## config.mk

```make
export PLATFORM = asap7
export DESIGN_NAME = rs_age
export DESIGN_NICKNAME = d
export VERILOG_FILES = /design/src/rtl/rs_pkg.sv /design/src/rtl/rs_age_select.sv /design/src/rtl/rs_age.sv
export SDC_FILE = /design/constraint.sdc
export NUM_CORES = 2
export LEC_CHECK = 0
export BUFFER_PORTS_ARGS = -buffer_cell BUFx2_ASAP7_75t_R
export CAP_MARGIN = 20
export CORE_MARGIN = 1
export CORE_UTILIZATION = 35
export CORNER = BC
export DETAILED_ROUTE_END_ITERATION = 16
export GPL_TIMING_DRIVEN = 0
export HOLD_SLACK_MARGIN = 8.0
export PLACE_DENSITY = 0.53
export SLEW_MARGIN = 20
export SYNTH_ARGS = -nofsm -noshare
export SYNTH_HDL_FRONTEND = slang
export SYNTH_SLANG_ARGS = --single-unit
```

## constraint.sdc

```tcl
# times in ps, capacitances in fF
create_clock -name clk_in -period 430 [get_ports clk_in]
set_input_delay 86 -clock clk_in [delete_from_list [all_inputs] [get_ports clk_in]]
set_output_delay 86 -clock clk_in [all_outputs]
set_load 1 [all_outputs]
```

## src/rtl/rs_pkg.sv

```systemverilog
// rs_pkg: shared defaults, op-type field layout and the per-entry control record for reservation stations.
package rs_pkg;

    localparam int unsigned RS_DEPTH_DEF  = 8;
    localparam int unsigned ROB_WIDTH_DEF = 4;
    localparam int unsigned NUM_CDB_DEF   = 2;
    localparam int unsigned XLEN_DEF      = 32;
    localparam int unsigned ADDR_W        = 32;

    // Op-type layout: [4] branch, [3] inst[30] alternate, [2:0] funct3
    localparam int unsigned OP_W       = 5;
    localparam int unsigned OP_BR_BIT  = 4;
    localparam int unsigned OP_ALT_BIT = 3;
    localparam int unsigned OP_F3_LSB  = 0;
    localparam int unsigned OP_F3_W    = 3;

    typedef logic [OP_W-1:0] op_t;

    // Width-fixed part of an entry; operand values and tags live in parameterised arrays
    typedef struct packed {
        logic              busy;
        logic              dj;
        logic              dk;
        op_t               op;
        logic [ADDR_W-1:0] tja;
        logic [ADDR_W-1:0] fja;
    } rs_ctl_t;

    function automatic logic op_is_branch(input op_t op);
        return op[OP_BR_BIT];
    endfunction

endpackage

```

## src/rtl/rs_age_select.sv

```systemverilog
// rs_age_select: combinational oldest-ready picker over an age matrix (older[i][j]=1: i older than j).
module rs_age_select #(
    parameter int unsigned N  = 8,
    parameter int unsigned IW = $clog2(N)
) (
    input  logic [N-1:0]        ready,
    input  logic [N-1:0][N-1:0] older,
    output logic [N-1:0]        grant,
    output logic [IW-1:0]       idx,
    output logic                valid
);

    logic [N-1:0] blocked;

    // An entry is blocked when any ready entry is older than it
    always_comb begin
        blocked = '0;
        for (int unsigned i = 0; i < N; i++) begin
            for (int unsigned j = 0; j < N; j++) begin
                blocked[i] = blocked[i] | (ready[j] & older[j][i]);
            end
        end
    end

    // One-hot grant, its index, and the any-grant flag
    always_comb begin
        grant = ready & ~blocked;
        idx   = '0;
        for (int unsigned i = 0; i < N; i++) begin
            if (grant[i]) begin
                idx = IW'(i);
            end
        end
        valid = |grant;
    end

endmodule

```

## src/rtl/rs_age.sv

```systemverilog
// rs_age: integer/branch reservation station with CDB wakeup and oldest-ready-first issue.
// Optional macro RS_ISSUE_BYPASS_EN: offers a fully resolved dispatch on iss_* in the same cycle
// when no stored entry is ready.
module rs_age
    import rs_pkg::*;
#(
    parameter int unsigned RS_DEPTH  = RS_DEPTH_DEF,
    parameter int unsigned RS_WIDTH  = $clog2(RS_DEPTH),
    parameter int unsigned ROB_WIDTH = ROB_WIDTH_DEF,
    parameter int unsigned NUM_CDB   = NUM_CDB_DEF,
    parameter int unsigned XLEN      = XLEN_DEF
) (
    input  logic                         clk_in,
    input  logic                         rst_n_in,
    input  logic                         rdy_in,
    input  logic                         clear,
    input  logic                         dec_valid,
    input  logic [OP_W-1:0]              dec_type,
    input  logic [XLEN-1:0]              val_j,
    input  logic [XLEN-1:0]              val_k,
    input  logic                         has_dep_j,
    input  logic                         has_dep_k,
    input  logic [ROB_WIDTH-1:0]         dep_j,
    input  logic [ROB_WIDTH-1:0]         dep_k,
    input  logic [ROB_WIDTH-1:0]         rob_id,
    input  logic [ADDR_W-1:0]            tja,
    input  logic [ADDR_W-1:0]            fja,
    output logic                         rs_full,
    output logic [RS_WIDTH:0]            rs_count,
    input  logic [NUM_CDB-1:0]           cdb_valid,
    input  logic [NUM_CDB*ROB_WIDTH-1:0] cdb_rob_id,
    input  logic [NUM_CDB*XLEN-1:0]      cdb_value,
    output logic                         iss_valid,
    input  logic                         iss_ready,
    output logic [OP_W-1:0]              iss_op,
    output logic [XLEN-1:0]              iss_lhs,
    output logic [XLEN-1:0]              iss_rhs,
    output logic [ROB_WIDTH-1:0]         iss_rob_id,
    output logic [ADDR_W-1:0]            iss_tja,
    output logic [ADDR_W-1:0]            iss_fja
);

    localparam int unsigned CW = RS_WIDTH + 1;

    rs_ctl_t                    ctl   [RS_DEPTH];
    logic [XLEN-1:0]            vj    [RS_DEPTH];
    logic [XLEN-1:0]            vk    [RS_DEPTH];
    logic [ROB_WIDTH-1:0]       qj    [RS_DEPTH];
    logic [ROB_WIDTH-1:0]       qk    [RS_DEPTH];
    logic [ROB_WIDTH-1:0]       rob   [RS_DEPTH];
    logic [RS_DEPTH-1:0][RS_DEPTH-1:0] older;

    logic [RS_DEPTH-1:0]        busy;
    logic [RS_DEPTH-1:0]        ready;
    logic [RS_DEPTH-1:0]        grant;
    logic [RS_DEPTH-1:0]        wake_j;
    logic [RS_DEPTH-1:0]        wake_k;
    logic [XLEN-1:0]            wake_j_val [RS_DEPTH];
    logic [XLEN-1:0]            wake_k_val [RS_DEPTH];
    logic [RS_WIDTH-1:0]        free_idx;
    logic [RS_WIDTH-1:0]        sel_idx;
    logic                       sel_valid;
    logic                       disp_acc;
    logic                       byp_sel;
    logic                       st_fire;
    logic                       wr_en;
    logic [XLEN:0]              cap_j;
    logic [XLEN:0]              cap_k;
    logic [XLEN-1:0]            vj_new;
    logic [XLEN-1:0]            vk_new;
    rs_ctl_t                    ctl_new;

    // Lowest matching valid CDB channel for a tag: {hit, value}
    function automatic logic [XLEN:0] cdb_match(input logic [ROB_WIDTH-1:0] tag);
        logic [XLEN:0] r;
        r = '0;
        for (int unsigned c = 0; c < NUM_CDB; c++) begin
            if (!r[XLEN] && cdb_valid[c] && (cdb_rob_id[c*ROB_WIDTH +: ROB_WIDTH] == tag)) begin
                r = {1'b1, cdb_value[c*XLEN +: XLEN]};
            end
        end
        return r;
    endfunction

    // Occupancy, readiness and lowest free slot from the busy bits
    always_comb begin
        busy     = '0;
        ready    = '0;
        rs_count = '0;
        free_idx = '0;
        for (int unsigned i = 0; i < RS_DEPTH; i++) begin
            busy[i]  = ctl[i].busy;
            ready[i] = ctl[i].busy & ~ctl[i].dj & ~ctl[i].dk;
            rs_count = rs_count + CW'(ctl[i].busy);
        end
        for (int i = int'(RS_DEPTH) - 1; i >= 0; i--) begin
            if (!busy[i]) begin
                free_idx = RS_WIDTH'(i);
            end
        end
        rs_full = &busy;
    end

    // Per-entry CDB snoop for waiting operands
    always_comb begin
        logic [XLEN:0] mj;
        logic [XLEN:0] mk;
        mj = '0;
        mk = '0;
        for (int unsigned i = 0; i < RS_DEPTH; i++) begin
            mj            = cdb_match(qj[i]);
            mk            = cdb_match(qk[i]);
            wake_j[i]     = ctl[i].busy & ctl[i].dj & mj[XLEN];
            wake_k[i]     = ctl[i].busy & ctl[i].dk & mk[XLEN];
            wake_j_val[i] = mj[XLEN-1:0];
            wake_k_val[i] = mk[XLEN-1:0];
        end
    end

    rs_age_select #(
        .N  (RS_DEPTH),
        .IW (RS_WIDTH)
    ) u_select (
        .ready (ready),
        .older (older),
        .grant (grant),
        .idx   (sel_idx),
        .valid (sel_valid)
    );

    // Dispatch acceptance, dispatch-time capture and issue handshake decode
    always_comb begin
        cap_j    = cdb_match(dep_j);
        cap_k    = cdb_match(dep_k);
        vj_new   = (has_dep_j && cap_j[XLEN]) ? cap_j[XLEN-1:0] : val_j;
        vk_new   = (has_dep_k && cap_k[XLEN]) ? cap_k[XLEN-1:0] : val_k;
        ctl_new  = '{busy: 1'b1,
                     dj:   has_dep_j & ~cap_j[XLEN],
                     dk:   has_dep_k & ~cap_k[XLEN],
                     op:   dec_type,
                     tja:  tja,
                     fja:  fja};
        disp_acc = rdy_in & ~clear & dec_valid & ~rs_full;
`ifdef RS_ISSUE_BYPASS_EN
        byp_sel  = disp_acc & ~ctl_new.dj & ~ctl_new.dk & ~sel_valid;
`else
        byp_sel  = 1'b0;
`endif
        iss_valid = rdy_in & ~clear & (sel_valid | byp_sel);
        st_fire   = iss_valid & iss_ready & sel_valid;
        wr_en     = disp_acc & ~(byp_sel & iss_ready);
    end

    // Issue payload: stored oldest-ready entry, else the bypassed dispatch, else zero
    always_comb begin
        iss_op     = '0;
        iss_lhs    = '0;
        iss_rhs    = '0;
        iss_rob_id = '0;
        iss_tja    = '0;
        iss_fja    = '0;
        if (iss_valid && sel_valid) begin
            iss_op     = ctl[sel_idx].op;
            iss_lhs    = vj[sel_idx];
            iss_rhs    = vk[sel_idx];
            iss_rob_id = rob[sel_idx];
            iss_tja    = ctl[sel_idx].tja;
            iss_fja    = ctl[sel_idx].fja;
        end else if (iss_valid) begin
            iss_op     = dec_type;
            iss_lhs    = vj_new;
            iss_rhs    = vk_new;
            iss_rob_id = rob_id;
            iss_tja    = tja;
            iss_fja    = fja;
        end
    end

    // Entry storage and age matrix update: flush, wakeup, issue free, dispatch write
    always_ff @(posedge clk_in or negedge rst_n_in) begin
        if (!rst_n_in) begin
            for (int unsigned i = 0; i < RS_DEPTH; i++) begin
                ctl[i] <= '0;
                vj[i]  <= '0;
                vk[i]  <= '0;
                qj[i]  <= '0;
                qk[i]  <= '0;
                rob[i] <= '0;
            end
            older <= '0;
        end else if (rdy_in) begin
            if (clear) begin
                for (int unsigned i = 0; i < RS_DEPTH; i++) begin
                    ctl[i].busy <= 1'b0;
                end
                older <= '0;
            end else begin
                for (int unsigned i = 0; i < RS_DEPTH; i++) begin
                    if (wake_j[i]) begin
                        vj[i]     <= wake_j_val[i];
                        ctl[i].dj <= 1'b0;
                    end
                    if (wake_k[i]) begin
                        vk[i]     <= wake_k_val[i];
                        ctl[i].dk <= 1'b0;
                    end
                    if (st_fire && grant[i]) begin
                        ctl[i].busy <= 1'b0;
                        for (int unsigned j = 0; j < RS_DEPTH; j++) begin
                            older[j][i] <= 1'b0;
                        end
                    end
                end
                if (wr_en) begin
                    ctl[free_idx]   <= ctl_new;
                    vj[free_idx]    <= vj_new;
                    vk[free_idx]    <= vk_new;
                    qj[free_idx]    <= dep_j;
                    qk[free_idx]    <= dep_k;
                    rob[free_idx]   <= rob_id;
                    older[free_idx] <= '0;
                    // Every entry still resident after this edge is older than the new one
                    for (int unsigned j = 0; j < RS_DEPTH; j++) begin
                        if (busy[j] && !(st_fire && grant[j])) begin
                            older[j][free_idx] <= 1'b1;
                        end
                    end
                end
            end
        end
    end

endmodule

```

After elaboration in Yosys (flattened, before gate mapping)
Index checks and enable logic that the tools add are counted.

Bits in registers: 1248. Bits in latches: 0. RAM bits: 0. ROM bits: 0. Bits of input ports: 227. Output and inout port bits: 143. Word-level logic and storage cells: 885. Memories kept: 0.

Add/sub/neg operators: 7. Multiply operators: 0. Div/mod/pow operators: 0. Order comparisons: 5. Eq/ne operators: 36. Shifts and indexed selects: 0. Muxes and demuxes: 426. Bitwise gates (word level): 210. Reductions and logical operators: 105.

Operator list (number): $mux 32 (63); $mux 33 (36); $bwmux 576 (1); $mux 576 (1); $bwmux 256 (2); $mux 256 (2); $mux 1 (274); $bmux 72 s3 (1); $demux 72 s3 (1); $bmux 32 s3 (2); $eq 4x4->1 (36); $mux 69 (2); $mux 64 (2); $and 1x1->1 (120); $bwmux 32 (3); $demux 32 s3 (1); $logic_and 1x1->1 (75); $mux 72 (1); $mux 8 (9); $and 64x64->64 (1); $not 64->64 (1); $or 8x8->8 (8); $or 1x1->1 (56); $mux 3 (14); 23 further kinds (77).

Depth between registers and ports, before layout
Word-level depth: 26. Mapped depth: 12. Gate-level depth less buffers: 8.

Hierarchy
A second synthesis with hierarchy kept.

Cells, all modules: 8623. Area total of the unflattened synthesis: 1171.518 um^2.

Modules (own cells, without submodules): rs_age (instances 1, cells an instance 8556, area each 1164.213 um^2, sequential area each 473.092 um^2); rs_age_select (instances 1, cells an instance 67, area each 7.305 um^2, sequential area each 0.000 um^2).

Least setup slack after synthesis
Ideal clock, no wire load.

Path type: register to output. From: reg ctl[574] in the netlist's numbering. To: out iss_op[0]. Data arrival time: 302.6 ps. Required time: 344.0 ps. Slack: 41.4 ps. Stages on the path, launching flop included: 11. Buffers on the path: 2. Path through: DFFASRHQNx1 -> NAND2x1 -> OR3x1 -> AND5x1 -> AND4x1 -> AOI211x1 -> BUFx2 -> BUFx2 -> OA211x2 -> AO221x1 -> AOI221x1.

Cells in the longest elaborated chain, start to end: 25. Elaborated cells between the ends (all ways): 85. Those cells by class: 12 x mux; 71 x bitwise; 2 x reduce/logical.

RTL lines: start, declared (RTL line rs_age.sv:45) `rs_ctl_t ctl [RS_DEPTH];`; start signal, assigned by index (RTL line rs_age.sv:215) `ctl[free_idx] <= ctl_new;`; $not 1->1 * (RTL line rs_age.sv:93) `ready[i] = ctl[i].busy & ~ctl[i].dj & ~ctl[i].dk;`; $and 1x1->1 * (2 in a row) (RTL line rs_age.sv:93); $and 1x1->1 (RTL line rs_age_select.sv:20) `blocked[i] = blocked[i] | (ready[j] & older[j][i]);`; $or 1x1->1 (7 in a row) (RTL line rs_age_select.sv:20); $not 8->8 (RTL line rs_age_select.sv:27) `grant = ready & ~blocked;`; $and 8x8->8 * (RTL line rs_age_select.sv:27); $mux 1 (RTL line rs_age_select.sv:30) `if (grant[i]) begin`; $mux 3 (6 in a row) (RTL line rs_age_select.sv:30); $not 3->4 (not written as such) (RTL line rs_age.sv:163) `iss_op = ctl[sel_idx].op;`; $bmux 72 s3 (RTL line rs_age.sv:163); $mux 69 (2 in a row); $mux 5 * (RTL line rs_age.sv:162) `if (iss_valid && sel_valid) begin`; end, declared (RTL line rs_age.sv:35) `output logic [OP_W-1:0] iss_op,`.

Every way passes the cells marked *; elsewhere a longest branch is shown, timed or not. The select of a mux whose other input is x is not followed.

Worst setup path after layout
From: reg ctl[574] in the netlist's numbering. To: out iss_lhs[8].

Cells in the longest elaborated chain, start to end: 25. Elaborated cells between the ends (all ways): 85. Those cells by class: 12 x mux; 71 x bitwise; 2 x reduce/logical.

RTL lines: $not 1->1 * (RTL line rs_age.sv:93); $and 1x1->1 * (2 in a row) (RTL line rs_age.sv:93); $and 1x1->1 (RTL line rs_age_select.sv:20); $or 1x1->1 (7 in a row) (RTL line rs_age_select.sv:20); $not 8->8 (RTL line rs_age_select.sv:27); $and 8x8->8 * (RTL line rs_age_select.sv:27); $mux 1 (RTL line rs_age_select.sv:30); $mux 3 (6 in a row) (RTL line rs_age_select.sv:30); $not 3->4 (not written as such) (RTL line rs_age.sv:164) `iss_lhs = vj[sel_idx];`; $bmux 32 s3 (RTL line rs_age.sv:164); $mux 32 (not written as such) (2 in a row) (RTL line rs_age.sv:164); $mux 32 * (RTL line rs_age.sv:162); end, declared (RTL line rs_age.sv:36) `output logic [XLEN-1:0] iss_lhs,`.

Marked as above.

==> reports/qor.csv <==
stage,metric,value,unit
critical_path,path_max_fanout,7,
die,die_w,60.09,µm
yosys,syn_area,1181,µm²
critical_path,startpoint_type,flop,
sta,fin_skew,15.50,ps
final_layout,final_core_util,40.55,%
clock_tree,clk_pin_slew_worst_paths,14,ps
clock_tree,clockBufferDepth,4,
sta,rsz0062_at_grt,yes,
yosys,synth_top_area_share,40.06,%
routing,firstDrtPassIters,6,
critical_path,worstSetupPathType,reg -> out,
sta,slew_violations,0,
final_layout,n_fill_cell,16430,
sta,final-hold-violation-count,0,
placed_design,dp_hpwl,39040,µm
final_layout,multi_input_area,612.6,µm²
routing,drtIter0Drc,3020,
critical_path,crit_slowest_cell,DFFASRHQNx1,
final_layout,diodes,0,
yosys,ys.flop_type,DFFASRHQNx1,
final_layout,nets,9983,
routing,antenna_left,0,
critical_path,crit_arrival,492,ps
critical_path,critPathTopFamily,buffers and inverters,
sta,finalSetupViolCount,201,
critical_path,worstPathRequired,344,ps
sta,final.setup.worst_slack,-148.0,ps
power_and_ir_drop,ir_worst_vdd,0.005646,V
yosys,postSynthCellCount,7812,
routing,wl_m4,8519,µm
global_route,grt_use_total,16.53,%
critical_path,slowest_delay,43,ps
global_route,grt_pass1_vias,86310,
sta,slew_headroom,8.753,%
clock_tree,cts_tree,done,
routing,m2_length,16950,µm
status,status,finished with violations,
placed_design,placed_cell_area,1285,µm²
yosys,syn_avg_cell_area,0.1512,µm²
sta,period_minus_slack,578.0,ps
die,die_area,3610,µm²
placed_design,finalWeightedCongestion,0.6787,
clock_tree,clock_latency,104,ps
yosys,ys_seq_elements,1248,
placed_design,pre_cts_ws,-127.7,ps
routing,wl,52520,µm
yosys,async_flop_share,100.0,%
final_layout,syn2layout_area_growth,15.16,%
clock_tree,cts.root.buffer_cell,BUFx16f,
yosys,yosys.area.top_type,DFFASRHQNx1,
clock_tree,clock_sinks,1248,
final_layout,seq_area,473.1,µm²
sta,fmaxAchievable,1.730,GHz
critical_path,crit_top_cell,BUFx6f,
routing,wl_per_cell,5.025,µm
hold_path,hold_path_class,in -> reg,
routing,viasPerCell,10.10,
global_route,grt_pass1_wl,68300,µm
global_route,grt_max_degree,99,
yosys,yosys-top-cells-area,"DFFASRHQNx1 (40%), AO22x1 (9.3%), BUFx2 (6.6%)",
die,coreArea,3354,µm²
routing,vias,105600,
routing,drcViolationCount,0,
critical_path,critPathBufInv,6,
global_route,grt_remaining_overflow,0,
power_and_ir_drop,p_leak,0.7525,µW
die,io_pins,370,
power_and_ir_drop,powerDensity,8968,nW/µm²
die,core.rowCount,214,
die,die_h,60.09,µm
yosys,synth_cell_types,34,
clock_tree,cts-buffers-inserted,79,
sta,worst_slew_pin_slew,292.0,ps
yosys,synth-warning-count,1,
clock_tree,htreeDepth,3,
final_layout,layout-drive-gt1-share,31.40,%
critical_path,endpoint_kind,primary output,
sta,period_share,134.4,%
placed_design,io_buffers,349,
flow_run,maxCapViolations,0,
yosys,ys_seq_area_share,40.06,%
critical_path,path_cells,BUFx6f > NAND2x2 > OR3x1 > AND5x1 > AND4x2 > AOI211x1 > BUFx6f > BUFx12f > BUFx12f > BUFx6f > OA211x2 > AO221x1 > AOI221x1 > BUFx3,
final_layout,final_cell_area,1360,µm²
status,failed_checks,negative setup slack,
routing,wl_m3,24500,µm
die,start_util,35.21,%
-- power by group --
group	leakage [µW]	internal, µW	total [µW]	switching (µW)
Combinational	0.564	1560	3230	1670
Clock	0.0425	2800	4570	1770
Sequential	0.146	4030	4390	364
Total	0.752	8390	12200	3810
-- logic make-up (layout without fill, tap and decap cells) --
kind of cell	after synthesis	after routing	synth area share, %
XOR/XNOR	147	147	1.996
AO/OA/AOI/OAI	3702	3702	40.51
buffers and inverters	1487	2237	8.158
adder cells (fa/ha/maj)	4	4	0.06914
other	1	1248	0.003704
AND/OR/NAND/NOR	1223	1223	9.205
flip-flops	1248	1248	40.06
-- layout by cell type, fill, tap and decap left out, types with 7 or more instances in the layout --
cell and n:
NAND2x2 9, TIEHIx1 1248, AO221x2 11, BUFx6f 62, AOI22x1 97, INVx4 7, OR5x1 16, OR3x1 62
AND2x2 15, AO32x1 522, OA31x2 274, AO22x1 841, OA211x2 279, BUFx4f 26, AOI221x1 137, OR2x2 15
NOR2x1 586, INVx1 412, NAND2x1 178, AO221x1 327, BUFx12 13, AND5x1 27, BUFx2 1346, XNOR2x2 77
BUFx12f 24, OA21x2 498, INVx3 10, AND3x1 290, OAI22x1 145, BUFx24 72, BUFx3 212, OAI21x1 31
BUFx8 12, DFFASRHQNx1 1248, AO21x1 529, AOI21x1 8, BUFx16f 25, XOR2x2 70, AND4x1 15
-- final cells by class --
cell class | instances | area share (%)
multi-input cells | 5076 | 45.04
flip-flops and latches | 1248 | 34.79
inverters | 414 | 1.334
plain buffers | 1070 | 6.342
tie cells | 1248 | 4.014
repair buffers | 615 | 3.997
clock buffers | 113 | 2.935
clock inverters | 25 | 0.1651
well taps | 644 | 1.381
-- per-layer routing --
layer,global-route usage (%),share of wire (%),up-vias
M4,8.317,16,1295
M5,4.973,4.8,73
M2,35.45,32,60870
M6,0.001692,0.082,2
M3,32.65,47,10880
M7,0.001519,0.0019,-
M1,-,-,32490
-- registers in the layout (all words and copies together) (netlist names) --
signal	count
vk	256
rob	32
busy	8
qk	32
vj	256
older	64
ctl	568
qj	32
-- cell usage after synthesis, types with 16 or more instances --
| master | n |
|---|---|
| XOR2x2 | 70 |
| OA211x2 | 279 |
| AOI22x1 | 97 |
| AND3x1 | 290 |
| OAI22x1 | 145 |
| DFFASRHQNx1 | 1248 |
| AOI221x1 | 137 |
| AND2x2 | 16 |
| OA21x2 | 498 |
| BUFx2 | 1072 |
| OAI21x1 | 31 |
| XNOR2x2 | 77 |
| NAND2x1 | 187 |
| AO22x1 | 841 |
| AND5x1 | 28 |
| AND4x1 | 16 |
| OA31x2 | 274 |
| OR3x1 | 62 |
| AO221x1 | 338 |
| NOR2x1 | 587 |
| AO32x1 | 522 |
| AO21x1 | 529 |
| INVx1 | 414 |
| OR5x1 | 16 |
-- through the flow --
step,hold WS [ps],instances,total power (µW),TNS [ps]
CTS,8.393,10430,12070,-20225
finish,25.59,10450,12200,-19512
global placement,36.44,10050,7789,-1762570
detailed placement,36.80,10070,7426,-21181
floorplan,34.50,9059,6687,0
global route,19.14,10450,12400,-19274
-- repair_timing --
item                                   in CTS  in global routing
hold buffers                              173                  0
gates resized for setup                   350                176
cloned                                     16                  6
endpoints found under the hold margin     691                  0
setup buffers                              33                 25
pin swaps                                  44                 30
setup endpoints to repair                 151                202
-- final timing paths --
path | start | slack [ps] | depth (start not counted) | to
setup / recovery | ctl[574] | -148 | 14 | iss_lhs[8]
hold / removal | rob_id[1] | 26 | 3 | rob[5]
setup reg to reg | busy[0] | 9 | 11 | vk[139]
hold reg to reg | older[45] | 38 | 1 | older[45]
max in group asynchronous | rst_n_in | -33 | 8 | vj[88]
min in group asynchronous | rst_n_in | 27 | 3 | ctl[204]
-- worst min-delay path, delay by kind of cell --
family / cells / cell delay, ps
buffers and inverters: 2 / 27
AOI/OAI and AO/OA: 1 / 16
Power figures use the tool's default switching activity.
